## src/rtl/fetch_pkg.sv

```systemverilog
// rtl/fetch_pkg.sv - shared types and constants for the fetch stage
package fetch_pkg;
  localparam int C_DATA_WIDTH = 32;
  localparam int C_ADDR_WIDTH = 11;
  localparam int C_PC_STEP = 4;
  localparam logic [C_DATA_WIDTH-1:0] C_NOP = 32'h0000_0013;

  typedef struct packed {
    logic [C_DATA_WIDTH-1:0] instr;
    logic [C_ADDR_WIDTH-1:0] pc;
    logic [C_ADDR_WIDTH-1:0] pc_plus4;
  } if_id_t;
endpackage

```

## src/rtl/fetch_pc_reg.sv

```systemverilog
// rtl/fetch_pc_reg.sv - PC register, next-PC select and redirect alignment
// FETCH_MISALIGN_CHECK_EN keeps raw misaligned targets and raises o_misaligned.
module fetch_pc_reg #(
  parameter int P_ADDR_WIDTH = 11,
  parameter logic [P_ADDR_WIDTH-1:0] P_RESET_PC = '0
) (
  input  logic                    i_clk,
  input  logic                    i_rst_n,
  input  logic                    i_advance,
  input  logic                    i_redirect,
  input  logic [P_ADDR_WIDTH-1:0] i_redirect_pc,
  output logic [P_ADDR_WIDTH-1:0] o_pc,
  output logic                    o_misaligned
);
  import fetch_pkg::*;

  logic [P_ADDR_WIDTH-1:0] pc;
  logic [P_ADDR_WIDTH-1:0] target;

`ifdef FETCH_MISALIGN_CHECK_EN
  logic misaligned;

  assign target = i_redirect_pc;

  // Only a redirect can change the flag, so a fault sticks until software retargets.
  always_ff @(posedge i_clk or negedge i_rst_n) begin
    if (!i_rst_n) begin
      misaligned <= 1'b0;
    end else if (i_redirect) begin
      misaligned <= (i_redirect_pc[1:0] != 2'b00);
    end
  end

  assign o_misaligned = misaligned;
`else
  assign target = i_redirect_pc & {{(P_ADDR_WIDTH-2){1'b1}}, 2'b00};
  assign o_misaligned = 1'b0;
`endif

  always_ff @(posedge i_clk or negedge i_rst_n) begin
    if (!i_rst_n) begin
      pc <= P_RESET_PC;
    end else if (i_redirect) begin
      pc <= target;
    end else if (i_advance) begin
      pc <= pc + P_ADDR_WIDTH'(C_PC_STEP);
    end
  end

  assign o_pc = pc;
endmodule

```

## src/rtl/fetch_unit.sv

```systemverilog
// rtl/fetch_unit.sv - fetch stage: PC, ROM address, IF/ID register and fetch counter
// Optional FETCH_MISALIGN_CHECK_EN enables the misaligned-redirect fault.
module fetch_unit #(
  parameter int P_DATA_WIDTH = 32,
  parameter int P_ADDR_WIDTH = 11,
  parameter logic [P_ADDR_WIDTH-1:0] P_RESET_PC = '0,
  parameter int P_CNT_WIDTH = 32
) (
  input  logic                    i_clk,
  input  logic                    i_rst_n,
  output logic [P_ADDR_WIDTH-1:0] o_pc,
  input  logic [P_DATA_WIDTH-1:0] i_instr,
  input  logic                    i_stall,
  input  logic                    i_redirect,
  input  logic [P_ADDR_WIDTH-1:0] i_redirect_pc,
  output logic                    o_if_valid,
  input  logic                    i_if_ready,
  output logic [P_DATA_WIDTH-1:0] o_if_instr,
  output logic [P_ADDR_WIDTH-1:0] o_if_pc,
  output logic [P_ADDR_WIDTH-1:0] o_if_pc_plus4,
  output logic                    o_misaligned,
  output logic [P_CNT_WIDTH-1:0]  o_fetch_count
);
  import fetch_pkg::*;

  logic                    advance;
  logic [P_ADDR_WIDTH-1:0] pc;
  logic                    misaligned;

  // A pending misaligned fault blocks fetch so no garbage word reaches decode.
  assign advance = !i_stall && (!o_if_valid || i_if_ready) && !misaligned;

  fetch_pc_reg #(
    .P_ADDR_WIDTH (P_ADDR_WIDTH),
    .P_RESET_PC   (P_RESET_PC)
  ) u_pc_reg (
    .i_clk         (i_clk),
    .i_rst_n       (i_rst_n),
    .i_advance     (advance),
    .i_redirect    (i_redirect),
    .i_redirect_pc (i_redirect_pc),
    .o_pc          (pc),
    .o_misaligned  (misaligned)
  );

  assign o_pc = pc;
  assign o_misaligned = misaligned;

  always_ff @(posedge i_clk or negedge i_rst_n) begin
    if (!i_rst_n) begin
      o_if_valid    <= 1'b0;
      o_if_instr    <= '0;
      o_if_pc       <= '0;
      o_if_pc_plus4 <= '0;
      o_fetch_count <= '0;
    end else if (i_redirect) begin
      o_if_valid <= 1'b0;
    end else if (advance) begin
      o_if_valid    <= 1'b1;
      o_if_instr    <= i_instr;
      o_if_pc       <= pc;
      o_if_pc_plus4 <= pc + P_ADDR_WIDTH'(C_PC_STEP);
      o_fetch_count <= o_fetch_count + P_CNT_WIDTH'(1);
    end
  end
endmodule

```

## config.mk

```make
export PLATFORM = asap7
export DESIGN_NAME = fetch_unit
export DESIGN_NICKNAME = d
export VERILOG_FILES = /design/src/rtl/fetch_pkg.sv /design/src/rtl/fetch_pc_reg.sv /design/src/rtl/fetch_unit.sv
export SDC_FILE = /design/constraint.sdc
export NUM_CORES = 1
export LEC_CHECK = 0
export ABC_AREA = 0
export BUFFER_PORTS_ARGS = -buffer_cell BUFx4_ASAP7_75t_R
export CAP_MARGIN = 15
export CORE_UTILIZATION = 35
export CORNER = BC
export DETAILED_ROUTE_END_ITERATION = 7
export GPL_ROUTABILITY_DRIVEN = 0
export HOLD_SLACK_MARGIN = 8.0
export PLACE_DENSITY = 0.68
export RECOVER_POWER = 100
export SLEW_MARGIN = 25
export SYNTH_ARGS = -nofsm -noshare
export SYNTH_HDL_FRONTEND = slang
export SYNTH_SLANG_ARGS = --single-unit
```

## constraint.sdc

```tcl
# times in ps, capacitances in fF
create_clock -name i_clk -period 230 [get_ports i_clk]
set_input_delay 0 -clock i_clk [delete_from_list [all_inputs] [get_ports i_clk]]
set_output_delay 0 -clock i_clk [all_outputs]
set_load 1 [all_outputs]
```

==> results of run 1 <==
layer usage:
layer | up-vias | routed length (um)
M2 | 2961 | 560
M6 | 0 | 0
M1 | 2031 | -
M4 | 89 | 171
M3 | 369 | 761
M5 | 0 | 75
M7 | - | 0
placed cells by master, fill, tap and decap left out, types with 2 or more instances in the layout:
cell type    synthesis  layout
OAI21x1              2       2
OA211x2              2       2
NAND2x1             11      11
OR2x2                6       6
AND2x2              42      42
INVx5                0       3
OA21x2               9       9
AOI21x1              5       5
AND3x1               5       5
OR5x1               10      10
DFFASRHQNx1         92      92
BUFx4                0     146
TIELOx1              1       7
OR4x1               18      18
OR3x1               24      24
XNOR2x1              7       7
BUFx6f               1       2
XNOR2x2             29      29
NOR2x1               7       7
AO21x1              42      42
BUFx8                0       2
INVx1               93      93
BUFx2               23     161
AO221x1              5       5
TIEHIx1              1      92
worst max path at each step:
stage,startpoint,endpoint,depth (start not counted),slack (ps)
after CTS,o_fetch_count[0],o_fetch_count[25],6,5
after detailed placement,o_fetch_count[1],o_fetch_count[21],6,9
after floorplan,o_fetch_count[0],o_fetch_count[17],6,6
after global routing,o_fetch_count[0],o_fetch_count[25],6,1
after global placement,o_fetch_count[2],o_fetch_count[25],6,11
final,o_fetch_count[2],o_fetch_count[21],6,6
cells by family after synthesis:
group / share of synthesized area (%)
and+or+nand+nor: 17.7
buffers and inverters: 9.10
DFF: 53.9
AOI/OAI and AO/OA: 10.1
xor gates and xnor gates: 9.08
other: 0.135
cell type report:
| class | count | area, um^2 |
|---|---|---|
| clock buffer | 11 | 1.27 |
| clock inverter | 5 | 0.714 |
| fill | 918 | 84.9 |
| inverter | 93 | 4.07 |
| multi-input combinational | 226 | 23.9 |
| sequential | 92 | 34.9 |
| tap | 100 | 2.92 |
| tie | 99 | 4.33 |
| timing repair buffer | 300 | 26.0 |
stage by stage:
| step | instance area (um^2) | hold WS (ps) |
|---|---|---|
| global placement | 85.8 | 15.6 |
| detailed placement | 85.8 | 15.7 |
| global route | 98.1 | 8.02 |
| floorplan | 69.0 | -16.9 |
| finish | 98.1 | 12.0 |
| CTS | 98.3 | 8.45 |
worst min-delay path, stage by stage:
cell and delay [ps]:
BUFx2 10, BUFx2 12, BUFx4 18, BUFx2 15, AOI21x1 7, BUFx2 13
power groups by stage:
stage          sequential, mW  combinational [mW]  clock [mW]
2_1_floorplan           0.653               0.252           0
5_1_grt                 0.641               0.581       0.403
6_report                0.636               0.554       0.377
3_5_place_dp            0.650               0.506           0
3_3_place_gp            0.649               0.503           0
4_1_cts                 0.635               0.562       0.385
state kept, by name, summed over array words and instances, names as in the netlist:
| signal | flops |
|---|---|
| o_if_instr | 32 |
| o_if_pc_plus4 | 9 |
| o_if_pc | 9 |
| u_pc_reg.o_pc | 9 |
| o_fetch_count | 32 |
| o_if_valid | 1 |
timing repair:
item                                   CTS  global route
setup buffers                            0             0
endpoints found under the hold margin  140             1
hold buffers                           143             1
==> impl_table.tex, run 1 <==
\begin{tabular}{lr}
\hline
Metric & Value \\
\hline
\multicolumn{2}{l}{\textbf{GRT}} \\
\quad Number of global-route vias before repair & 5,376 \\
\quad Global routing M2 resource utilization & 17.3\% \\
\quad Pin count of the biggest net entering global routing & 93 \\
\quad M3 capacity usage during global routing & 16.2\% \\
\quad First-pass GRT wire length & 2.55 mm \\
\quad Most Used Layer, Global Route & M2 \\
\quad Global-route track usage on M4 & 3.22\% \\
\quad Combined global-route utilization of all metal layers & 8.03\% \\
\quad GR Overflow Total & 0 \\
\multicolumn{2}{l}{\textbf{Critical path}} \\
\quad Worst flop-to-flop path endpoint & o\_fetch\_count[21] \\
\quad Endpoint required time on the critical path & 266 ps \\
\quad Critical Path Sink Type & register \\
\quad Arr. time, crit path & 260 ps \\
\quad Ordered cell list for the critical path & OR3x1 -> OR4x1 -> OR5x1 -> BUFx6f -> OR5x1 -> XNOR2x2 \\
\quad Setup slack of the most critical reg-to-reg path & 6 ps \\
\quad Critical Path Fanout Max & 13 \\
\quad Type of element launching the critical path & register \\
\quad Launching point of the worst reg2reg path & o\_fetch\_count[2] \\
\quad Worst path most repeated cell & OR5x1 \\
\quad Highest-delay cell along the critical path & DFFASRHQNx1 \\
\quad Peak per-stage delay on the critical path & 45 ps \\
\quad Worst path top cell family by delay & simple AND/OR/NAND/NOR gates \\
\quad Setup CP Type & reg -> reg \\
\quad Buffer and inverter count on the worst path & 1 \\
\quad Worst r2r path cells & 6 \\
\multicolumn{2}{l}{\textbf{Logic synthesis}} \\
\quad Post-synth top area share & 53.9\% \\
\quad Total of flip-flops plus latches after synthesis & 92 \\
\quad Syn Inst Count & 437 \\
\quad Top FF cell, synth & DFFASRHQNx1 \\
\quad Area of the mapped netlist & 64.7 um\^{}2 \\
\quad Library cell with the largest summed area after synthesis & DFFASRHQNx1 \\
\quad Fraction of the yosys area taken by sequential cells & 53.9\% \\
\quad Count of yosys warnings during synthesis & 1 \\
\quad Average cell area after synthesis & 0.148 um\^{}2 \\
\quad Number of distinct standard cells referenced by the synthesized netlist & 24 \\
\quad Post-synth top cells & 93 x INVx1, 92 x DFFASRHQNx1, 42 x AND2x2, 42 x AO21x1, 29 x XNOR2x2 \\
\quad Ys async rst share & 100\% \\
\quad Most area-consuming cells after synthesis & DFFASRHQNx1 54\%, XNOR2x2 7.2\%, INVx1 6.3\%, AND2x2 5.7\%, AO21x1 5.7\% \\
\quad Most frequent cell after synthesis & INVx1 \\
\multicolumn{2}{l}{\textbf{Min path}} \\
\quad Terminating pin of the worst hold path & o\_if\_valid \\
\quad Min-delay src & i\_stall \\
\quad Worst min-delay path category & in -> reg \\
\quad Cell count of the worst hold path & 6 \\
\multicolumn{2}{l}{\textbf{STA}} \\
\quad Slew HR & 0.399\% \\
\quad Fmax & 4470 MHz \\
\quad RSZ-0062 raised after global routing & false \\
\quad Setup TNS after final layout & 0 ps \\
\quad Final clock skew & 3.57 ps \\
\quad Slew at the pin closest to its max-slew limit & 319 ps \\
\quad Number of max-slew violations in the final report & 0 \\
\quad Post-route setup slack & 6.36 ps \\
\quad Final setup vio count & 0 \\
\quad Post-layout min period & 224 ps \\
\quad Endpoints failing hold & 0 \\
\quad Period Utilization, post-route & 97.2\% \\
\multicolumn{2}{l}{\textbf{Floorplan}} \\
\quad Width of the chip & 15.6 um \\
\quad Count of pins on the block boundary & 147 \\
\quad Floorplan core area & 183 um\^{}2 \\
\quad Die ar. & 243 um\^{}2 \\
\quad Chip height & 15.6 um \\
\quad Effective utilization at floorplan & 35.4\% \\
\quad Number of rows in the core area & 50 \\
\multicolumn{2}{l}{\textbf{Pwr}} \\
\quad Sw power & 496 uW \\
\quad Combinational Power Share & 35.3\% \\
\quad Power density over the cells & 16,000 mW/mm\^{}2 \\
\quad Sw Share & 31.7\% \\
\quad Part of the total power dissipated in the clock network & 24.1\% \\
\quad Max VDD drop & 4.15 mV \\
\quad Part of the power in registers & 40.6\% \\
\quad Overall power after layout & 1.57 mW \\
\quad Lkg Pwr & 50.1 nW \\
\quad Pint & 1.07 mW \\
\multicolumn{2}{l}{\textbf{Route}} \\
\quad Per-cell routed wire length & 1.69 um \\
\quad Number of vias per cell & 5.89 \\
\quad Residual antenna-violating net count after detailed routing & 0 \\
\quad Sum of routed wire length over all layers & 1.57 mm \\
\quad Drt drc & 0 \\
\quad Number of vias after detailed routing & 5,450 \\
\quad Starting DRT DRC Count & 84 \\
\quad First-pass detailed-route iteration total & 4 \\
\multicolumn{2}{l}{\textbf{Clock network}} \\
\quad H-tree depth reported by CTS & 3 \\
\quad TritonCTS clock tree & built \\
\quad Clock-pin transition on the worst setup and hold timing paths & 21 ps \\
\quad Buffer cell driving the clock tree root & BUFx4 \\
\quad Source-to-sink clock delay at the later pin of the worst-skew pair & 49 ps \\
\quad Clk sinks & 92 \\
\quad Clock tree buffer depth & 2 \\
\quad Number of buffers created by CTS & 9 \\
\multicolumn{2}{l}{\textbf{Finish}} \\
\quad Non-Filler Instances & 926 \\
\quad Share of final-layout standard cells stronger than drive strength 1 & 48.9\% \\
\quad Final nets & 869 \\
\quad Area added between synthesis and finish & 51.5\% \\
\quad Final design utilization & 53.6\% \\
\quad ANT cells & 0 \\
\multicolumn{2}{l}{\textbf{Place}} \\
\quad \# port buffers & 137 \\
\quad Setup Slack @ Placement & 9.15 ps \\
\quad Detailed-placement wirelength estimate & 1.05 mm \\
\quad DP Cell Count & 766 \\
\multicolumn{2}{l}{\textbf{Status}} \\
\quad Outcome & completed \\
\multicolumn{2}{l}{\textbf{Job}} \\
\quad Maximum Capacitance Violations & 0 \\
\hline
\end{tabular}
Note: power is estimated with default switching activity, not from simulation.
==> inputs of run 2 (changes only) <==
- CELL_PAD_IN_SITES_DETAIL_PLACEMENT: default -> 1
- CELL_PAD_IN_SITES_GLOBAL_PLACEMENT: default -> 1
- PLACE_DENSITY: 0.68 -> 0.8
- RECOVER_POWER: 100 -> 25
==> impl_table.tex, run 2 (same netlist as run 1, synthesis figures left out) <==
\begin{tabular}{lr}
\hline
Metric & Value \\
\hline
\multicolumn{2}{l}{\textbf{Critical path}} \\
\quad Arr. time, crit path & 261 ps (about the same) \\
\quad Buffer and inverter count on the worst path & 1 (unchanged) \\
\quad Setup CP Type & reg -> reg \\
\quad Highest-delay cell along the critical path & DFFASRHQNx1 \\
\quad Critical Path Sink Type & register \\
\quad Worst path top cell family by delay & simple AND/OR/NAND/NOR gates \\
\quad Critical Path Fanout Max & 12 (-1) \\
\quad Peak per-stage delay on the critical path & 46 ps (about the same) \\
\quad Endpoint required time on the critical path & 266 ps (about the same) \\
\quad Ordered cell list for the critical path & OR3x1 -> OR4x2 -> OR5x1 -> BUFx6f -> OR5x1 -> XNOR2x2 \\
\quad Worst path most repeated cell & OR5x1 \\
\quad Type of element launching the critical path & register \\
\multicolumn{2}{l}{\textbf{Route}} \\
\quad Amount of wire on M4 after detailed routing & 134 um (-22\%) \\
\quad Per-cell routed wire length & 1.93 um (+14\%) \\
\quad Number of vias after detailed routing & 5,423 (-0.50\%) \\
\quad Residual antenna-violating net count after detailed routing & 0 (unchanged) \\
\quad Routed length on M3 & 966 um (+27\%) \\
\quad Number of vias per cell & 5.84 (-0.71\%) \\
\quad Drt drc & 0 (unchanged) \\
\quad First-pass detailed-route iteration total & 3 (-1) \\
\quad M2 wire length & 620 um (+11\%) \\
\quad Starting DRT DRC Count & 109 (+30\%) \\
\quad Sum of routed wire length over all layers & 1.79 mm (+14\%) \\
\multicolumn{2}{l}{\textbf{Floorplan}} \\
\quad Die ar. & 243 um\^{}2 (unchanged) \\
\quad Width of the chip & 15.6 um (unchanged) \\
\quad Effective utilization at floorplan & 35.4\% (unchanged) \\
\quad Count of pins on the block boundary & 147 (unchanged) \\
\quad Chip height & 15.6 um (unchanged) \\
\quad Floorplan core area & 183 um\^{}2 (unchanged) \\
\quad Number of rows in the core area & 50 (unchanged) \\
\multicolumn{2}{l}{\textbf{Min path}} \\
\quad Worst min-delay path category & in -> reg \\
\multicolumn{2}{l}{\textbf{Clock network}} \\
\quad Clk sinks & 92 (unchanged) \\
\quad H-tree depth reported by CTS & 3 (unchanged) \\
\quad Source-to-sink clock delay at the later pin of the worst-skew pair & 50 ps (about the same) \\
\quad Clock-pin transition on the worst setup and hold timing paths & 22 ps (about the same) \\
\quad TritonCTS clock tree & built \\
\quad Clock tree buffer depth & 2 (unchanged) \\
\quad Buffer cell driving the clock tree root & BUFx4 \\
\quad Number of buffers created by CTS & 9 (unchanged) \\
\multicolumn{2}{l}{\textbf{Pwr}} \\
\quad Power density over the cells & 15,800 mW/mm\^{}2 (-1.4\%) \\
\quad Max VDD drop & 4.84 mV (+17\%) \\
\quad Lkg Pwr & 50.8 nW (+1.4\%) \\
\multicolumn{2}{l}{\textbf{GRT}} \\
\quad Pin count of the biggest net entering global routing & 93 (unchanged) \\
\quad Number of global-route vias before repair & 5,544 (+3.1\%) \\
\quad GR Overflow Total & 0 (unchanged) \\
\quad First-pass GRT wire length & 2.84 mm (+11\%) \\
\quad Combined global-route utilization of all metal layers & 9.13\% (+1.1 points) \\
\multicolumn{2}{l}{\textbf{Place}} \\
\quad \# port buffers & 137 (unchanged) \\
\quad Detailed-placement wirelength estimate & 1.14 mm (+8.8\%) \\
\multicolumn{2}{l}{\textbf{Finish}} \\
\quad ANT cells & 0 (unchanged) \\
\quad Commonest non-fill, non-tap cell in the layout & BUFx4 \\
\quad Final design utilization & 53.8\% (+0.17 points) \\
\quad Top library cells by usage in the layout, fill and taps aside & 146 x BUFx4, 145 x BUFx2, 93 x INVx1, 92 x DFFASRHQNx1, 92 x TIEHIx1 \\
\quad Final nets & 871 (+0.23\%) \\
\quad Registers with the most flip-flops & o\_fetch\_count: 32 flops, o\_if\_instr: 32 flops \\
\quad Area added between synthesis and finish & 52.0\% \\
\quad Share of final-layout standard cells stronger than drive strength 1 & 49.2\% (+0.24 points) \\
\multicolumn{2}{l}{\textbf{Status}} \\
\quad Outcome & complete, but fails checks \\
\quad Violations in the final reports & max-slew violations \\
\multicolumn{2}{l}{\textbf{STA}} \\
\quad Setup TNS after final layout & 0 ps (unchanged) \\
\quad RSZ-0062 raised after global routing & false \\
\quad Fmax & 4450 MHz (-0.49\%) \\
\quad Final clock skew & 3.81 ps (+0.245 ps) \\
\quad Post-layout min period & 225 ps (+1.09 ps) \\
\quad Minimum hold slack & 10.6 ps (-1.38 ps) \\
\quad Final setup vio count & 0 (unchanged) \\
\quad Endpoints failing hold & 0 (unchanged) \\
\quad Period Utilization, post-route & 97.7\% (+0.48 points) \\
\quad Number of max-slew violations in the final report & 22 (+22) \\
\quad Slew HR & -1.90\% (-2.3 points) \\
\quad Slew at the pin closest to its max-slew limit & 326 ps (+7.36 ps) \\
\multicolumn{2}{l}{\textbf{Job}} \\
\quad Maximum Capacitance Violations & 0 (unchanged) \\
\hline
\end{tabular}
## run 2: changes by cell type in the layout (fill, tap and decap cells not counted), sizes merged
cell	change
INV	+2
## run 2: tightest hold or removal path: stages
cell	delay (ps)
BUFx2	10
BUFx2	12
BUFx4	18
BUFx2	15
AOI21x1	6
BUFx2	13
## run 2: cell type report
| class | count | area [um^2] |
|---|---|---|
| Fill cell | 1323 | 84.6 |
| Tap cell | 100 | 2.92 |
| Sequential cell | 92 | 34.9 |
| Tie cell | 99 | 4.33 |
| Timing Repair Buffer | 302 | 26.5 |
| Multi-Input combinational cell | 226 | 23.9 |
| Clock buffer | 9 | 0.919 |
| Inverter | 93 | 4.07 |
| Clock inverter | 7 | 0.831 |
## run 2: worst paths after layout
path / depth (start not counted) / slack [ps] / startpoint / end
worst min-delay path: 6 / 11 / i_stall / o_if_valid
min in group asynchronous: 6 / 62 / i_rst_n / o_if_instr[15]
worst max-delay path: 6 / 5 / o_fetch_count[1] / o_fetch_count[25]
worst min register to register: 1 / 38 / o_if_pc_plus4[8] / o_if_pc_plus4[8]
worst max register to register: 6 / 5 / o_fetch_count[1] / o_fetch_count[25]
max in group asynchronous: 6 / 90 / i_rst_n / o_if_pc_plus4[10]
## run 2: repair_timing
action,CTS,global route
hold endpoints to repair,139,1
setup buffers,1,0
setup endpoints to repair,2,0
hold buffers,144,1
## run 2: stage by stage
step	instances	power, mW	setup slack [ps]	area (um^2)
6_report	928	1.55	5.26	98.4
5_1_grt	928	1.61	2.41	98.4
4_1_cts	927	1.55	5.91	98.4
3_5_place_dp	766	1.16	-0.416	85.9
3_3_place_gp	766	1.15	2.84	85.9
2_1_floorplan	534	0.905	6.46	69.0
## run 2: power breakdown
| group | switching, mW | internal, mW |
|---|---|---|
| clock network | 0.228 | 0.115 |
| registers | 0.0508 | 0.587 |
| logic | 0.228 | 0.341 |
| total | 0.506 | 1.04 |
## run 2: per-layer routing
metal  up-vias  global-route usage (%)  share of wire [%]
M5           0                    2.80                3.8
M4          92                    2.21                7.5
M1        2033                       -                  -
M2        2996                    18.9                 35
M7           -                       0                  0
M3         302                    20.4                 54
M6           0                       0                  0
==> inputs of run 3 (changes only) <==
- SYNTH_HIERARCHICAL: default -> 1
- SYNTH_MINIMUM_KEEP_SIZE: default -> 0
- TNS_END_PERCENT: default -> 1
==> impl_table.tex, run 3 <==
\begin{tabular}{lr}
\hline
Metric & Value \\
\hline
\multicolumn{2}{l}{\textbf{Route}} \\
\quad First-pass detailed-route iteration total & 4 (+1) \\
\quad Residual antenna-violating net count after detailed routing & 0 (unchanged) \\
\quad Number of vias per cell & 6.00 (+2.7\%) \\
\quad Sum of routed wire length over all layers & 1.90 mm (+6.2\%) \\
\quad Drt drc & 0 (unchanged) \\
\quad Starting DRT DRC Count & 116 (+6.4\%) \\
\quad Number of vias after detailed routing & 5,663 (+4.4\%) \\
\quad Per-cell routed wire length & 2.01 um (+4.4\%) \\
\multicolumn{2}{l}{\textbf{Logic synthesis}} \\
\quad Post-synth top area share & 53.3\% (-0.63 points) \\
\quad Average cell area after synthesis & 0.146 um\^{}2 (-1.4\%) \\
\quad Most frequent cell after synthesis & INVx1 \\
\quad Area of the mapped netlist & 66.9 um\^{}2 (+3.4\%) \\
\quad Count of yosys warnings during synthesis & 33 (+32) \\
\quad Fraction of the yosys area taken by sequential cells & 53.3\% (-0.63 points) \\
\quad Post-synth top cells & 97 x INVx1, 94 x DFFASRHQNx1, 56 x AO21x1, 48 x AND3x1, 32 x XNOR2x2 \\
\quad Syn Inst Count & 458 (+4.8\%) \\
\quad Ys async rst share & 100\% (unchanged) \\
\quad Library cell with the largest summed area after synthesis & DFFASRHQNx1 \\
\quad Most area-consuming cells after synthesis & DFFASRHQNx1 53\%, XNOR2x2 7.7\%, AO21x1 7.3\%, INVx1 6.3\%, AND3x1 6.3\% \\
\quad Top FF cell, synth & DFFASRHQNx1 \\
\quad Total of flip-flops plus latches after synthesis & 94 (+2.2\%) \\
\quad Number of distinct standard cells referenced by the synthesized netlist & 23 (-4.2\%) \\
\multicolumn{2}{l}{\textbf{Critical path}} \\
\quad Critical Path Fanout Max & 4 (-8) \\
\quad Arr. time, crit path & 261 ps (about the same) \\
\quad Setup CP Type & reg -> reg \\
\quad Critical Path Sink Type & register \\
\quad Ordered cell list for the critical path & OR3x1 -> BUFx3 -> OR4x1 -> OR4x1 -> OR3x1 -> XNOR2x2 \\
\quad Launching point of the worst reg2reg path & o\_fetch\_count[5] \\
\quad Peak per-stage delay on the critical path & 48 ps (+3 ps) \\
\quad Buffer and inverter count on the worst path & 1 (unchanged) \\
\quad Endpoint required time on the critical path & 266 ps (about the same) \\
\quad Type of element launching the critical path & register \\
\quad Critical path startpoint & o\_fetch\_count[5] \\
\quad Worst path top cell family by delay & simple AND/OR/NAND/NOR gates \\
\quad Highest-delay cell along the critical path & DFFASRHQNx1 \\
\multicolumn{2}{l}{\textbf{STA}} \\
\quad Final clock skew & 3.14 ps (-0.665 ps) \\
\quad Slew HR & -9.63\% (-7.7 points) \\
\quad Number of max-slew violations in the final report & 72 (+230\%) \\
\quad Period Utilization, post-route & 97.9\% (+0.20 points) \\
\quad Slew at the pin closest to its max-slew limit & 351 ps (+24.7 ps) \\
\quad Post-layout min period & 225 ps (+0.459 ps) \\
\quad Fmax & 4440 MHz (-0.20\%) \\
\quad Endpoints failing hold & 0 (unchanged) \\
\quad RSZ-0062 raised after global routing & false \\
\quad Final setup vio count & 0 (unchanged) \\
\quad Minimum hold slack & 10.7 ps (+0.0548 ps) \\
\quad Setup TNS after final layout & 0 ps (unchanged) \\
\multicolumn{2}{l}{\textbf{Finish}} \\
\quad Share of final-layout standard cells stronger than drive strength 1 & 44.4\% (-4.7 points) \\
\quad Filler cells & 1,360 (+2.8\%) \\
\quad Commonest non-fill, non-tap cell in the layout & BUFx4 \\
\quad Registers with the most flip-flops & o\_fetch\_count: 32 flops, o\_if\_instr: 32 flops, o\_if\_pc: 11 flops \\
\quad Top library cells by usage in the layout, fill and taps aside & 150 x BUFx4, 141 x BUFx2, 97 x INVx1, 94 x DFFASRHQNx1, 94 x TIEHIx1 \\
\quad ANT cells & 0 (unchanged) \\
\quad Final nets & 887 (+1.8\%) \\
\quad Area added between synthesis and finish & 50.2\% \\
\quad Non-Filler Instances & 944 (+1.7\%) \\
\quad Total non-filler cell area in the finished layout & 100 um\^{}2 (+2.2\%) \\
\multicolumn{2}{l}{\textbf{Floorplan}} \\
\quad Die ar. & 250 um\^{}2 (+2.9\%) \\
\quad Number of rows in the core area & 50 (unchanged) \\
\quad Chip height & 15.8 um (+1.5\%) \\
\quad Effective utilization at floorplan & 36.0\% (+0.62 points) \\
\quad Width of the chip & 15.8 um (+1.5\%) \\
\quad Floorplan core area & 186 um\^{}2 (+1.6\%) \\
\quad Count of pins on the block boundary & 147 (unchanged) \\
\multicolumn{2}{l}{\textbf{Pwr}} \\
\quad Power density over the cells & 16,500 mW/mm\^{}2 (+4.8\%) \\
\quad Lkg Pwr & 52.3 nW (+2.9\%) \\
\quad Max VDD drop & 5.36 mV (+11\%) \\
\quad Overall power after layout & 1.66 mW (+7.0\%) \\
\multicolumn{2}{l}{\textbf{GRT}} \\
\quad GR Overflow Total & 0 (unchanged) \\
\quad Number of global-route vias before repair & 5,672 (+2.3\%) \\
\quad Combined global-route utilization of all metal layers & 9.40\% (+0.27 points) \\
\quad First-pass GRT wire length & 2.98 mm (+4.8\%) \\
\quad Pin count of the biggest net entering global routing & 95 (+2.2\%) \\
\multicolumn{2}{l}{\textbf{Clock network}} \\
\quad Source-to-sink clock delay at the later pin of the worst-skew pair & 49 ps (about the same) \\
\quad Clock tree buffer depth & 2 (unchanged) \\
\quad Setup repair bufs after CTS & 0 (-1) \\
\quad TritonCTS clock tree & built \\
\quad Clk sinks & 94 (+2.2\%) \\
\quad Number of buffers created by CTS & 9 (unchanged) \\
\quad Buffer cell driving the clock tree root & BUFx4 \\
\quad H-tree depth reported by CTS & 3 (unchanged) \\
\quad Clock-pin transition on the worst setup and hold timing paths & 21 ps (-2 ps) \\
\multicolumn{2}{l}{\textbf{Place}} \\
\quad Detailed-placement wirelength estimate & 1.22 mm (+7.2\%) \\
\quad DP Cell Count & 787 (+2.7\%) \\
\quad Placed Area & 88.2 um\^{}2 (+2.6\%) \\
\quad \# port buffers & 141 (+2.9\%) \\
\multicolumn{2}{l}{\textbf{Status}} \\
\quad Violations in the final reports & max-slew violations \\
\quad Outcome & complete, but fails checks \\
\multicolumn{2}{l}{\textbf{Min path}} \\
\quad Worst min-delay path category & in -> reg \\
\quad Min-delay src & i\_if\_ready \\
\multicolumn{2}{l}{\textbf{Job}} \\
\quad Maximum Capacitance Violations & 0 (unchanged) \\
\hline
\end{tabular}
[run 3: cell count changes after synthesis, sizes merged, moves of 4 or more]
cell	delta
OR4	+5
AND2	-33
OR5	-4
INV	+4
AND3	+43
OR3	-5
AO21	+15
NAND2	-7
XNOR2	+5
AO221	-5
[run 3: cells by family (layout without fill, tap and decap cells)]
| kind of cell | count (synthesis) | in the layout | share of synthesized area [%] |
|---|---|---|---|
| simple gates | 124 | 124 | 17.0 |
| xor+xnor | 42 | 42 | 10.3 |
| flops | 94 | 94 | 53.3 |
| buf+inv | 121 | 413 | 9.07 |
| compound gates | 74 | 74 | 10.2 |
| other cells | 3 | 97 | 0.196 |
[run 3: per-layer routing]
| layer | global-route usage [%] | wire (um) | vias up |
|---|---|---|---|
| M1 | - | - | 2109 |
| M7 | 0 | 0 | - |
| M2 | 20.4 | 668 | 3155 |
| M5 | 2.51 | 56 | 0 |
| M6 | 0 | 0 | 0 |
| M4 | 2.54 | 195 | 61 |
| M3 | 20.2 | 981 | 338 |
[run 3: power breakdown]
group	total, mW	internal [mW]	switching [mW]
clock network	0.411	0.200	0.211
logic	0.591	0.347	0.244
registers	0.656	0.605	0.0508
total	1.66	1.15	0.506
[run 3: layout make-up]
cell class,count,area (um^2),share of cell area (%)
flip-flops and latches,94,35.6,35.5
clock inverters,3,0.262,0.261
inverters,97,4.24,4.22
repair buffers,300,26.4,26.2
tie cells,97,4.24,4.22
clock buffers,13,1.74,1.73
multi-input cells,240,25.1,25.0
well taps,100,2.92,2.90
[run 3: per-stage QoR]
step | worst slack [ps] | utilization, %
after CTS | 3.77 | 54.1
after global routing | 0.830 | 54.1
final | 4.81 | 54.1
after detailed placement | 7.32 | 47.4
after global placement | 11.7 | 47.4
after floorplan | 13.5 | -
[run 3: worst min-delay path: stages]
cell	delay [ps]
BUFx4	16
NOR2x1	8
OR4x1	17
OR3x1	13
XNOR2x2	18
[run 3: worst paths after layout]
| check | to | slack, ps | cells past startpoint |
|---|---|---|---|
| hold / removal | o_fetch_count[14] | 11 | 5 |
| min in group asynchronous | o_if_instr[17] | 48 | 5 |
| setup / recovery | o_fetch_count[26] | 5 | 6 |
| max in group asynchronous | o_if_instr[5] | 92 | 5 |
| setup reg to reg | o_fetch_count[26] | 5 | 6 |
| hold reg to reg | o_if_pc_plus4[2] | 40 | 1 |
[run 3: what timing repair did]
action	4_1_cts	5_1_grt
hold buffers	141	0
hold endpoints to repair	141	0
setup endpoints to repair	0	2
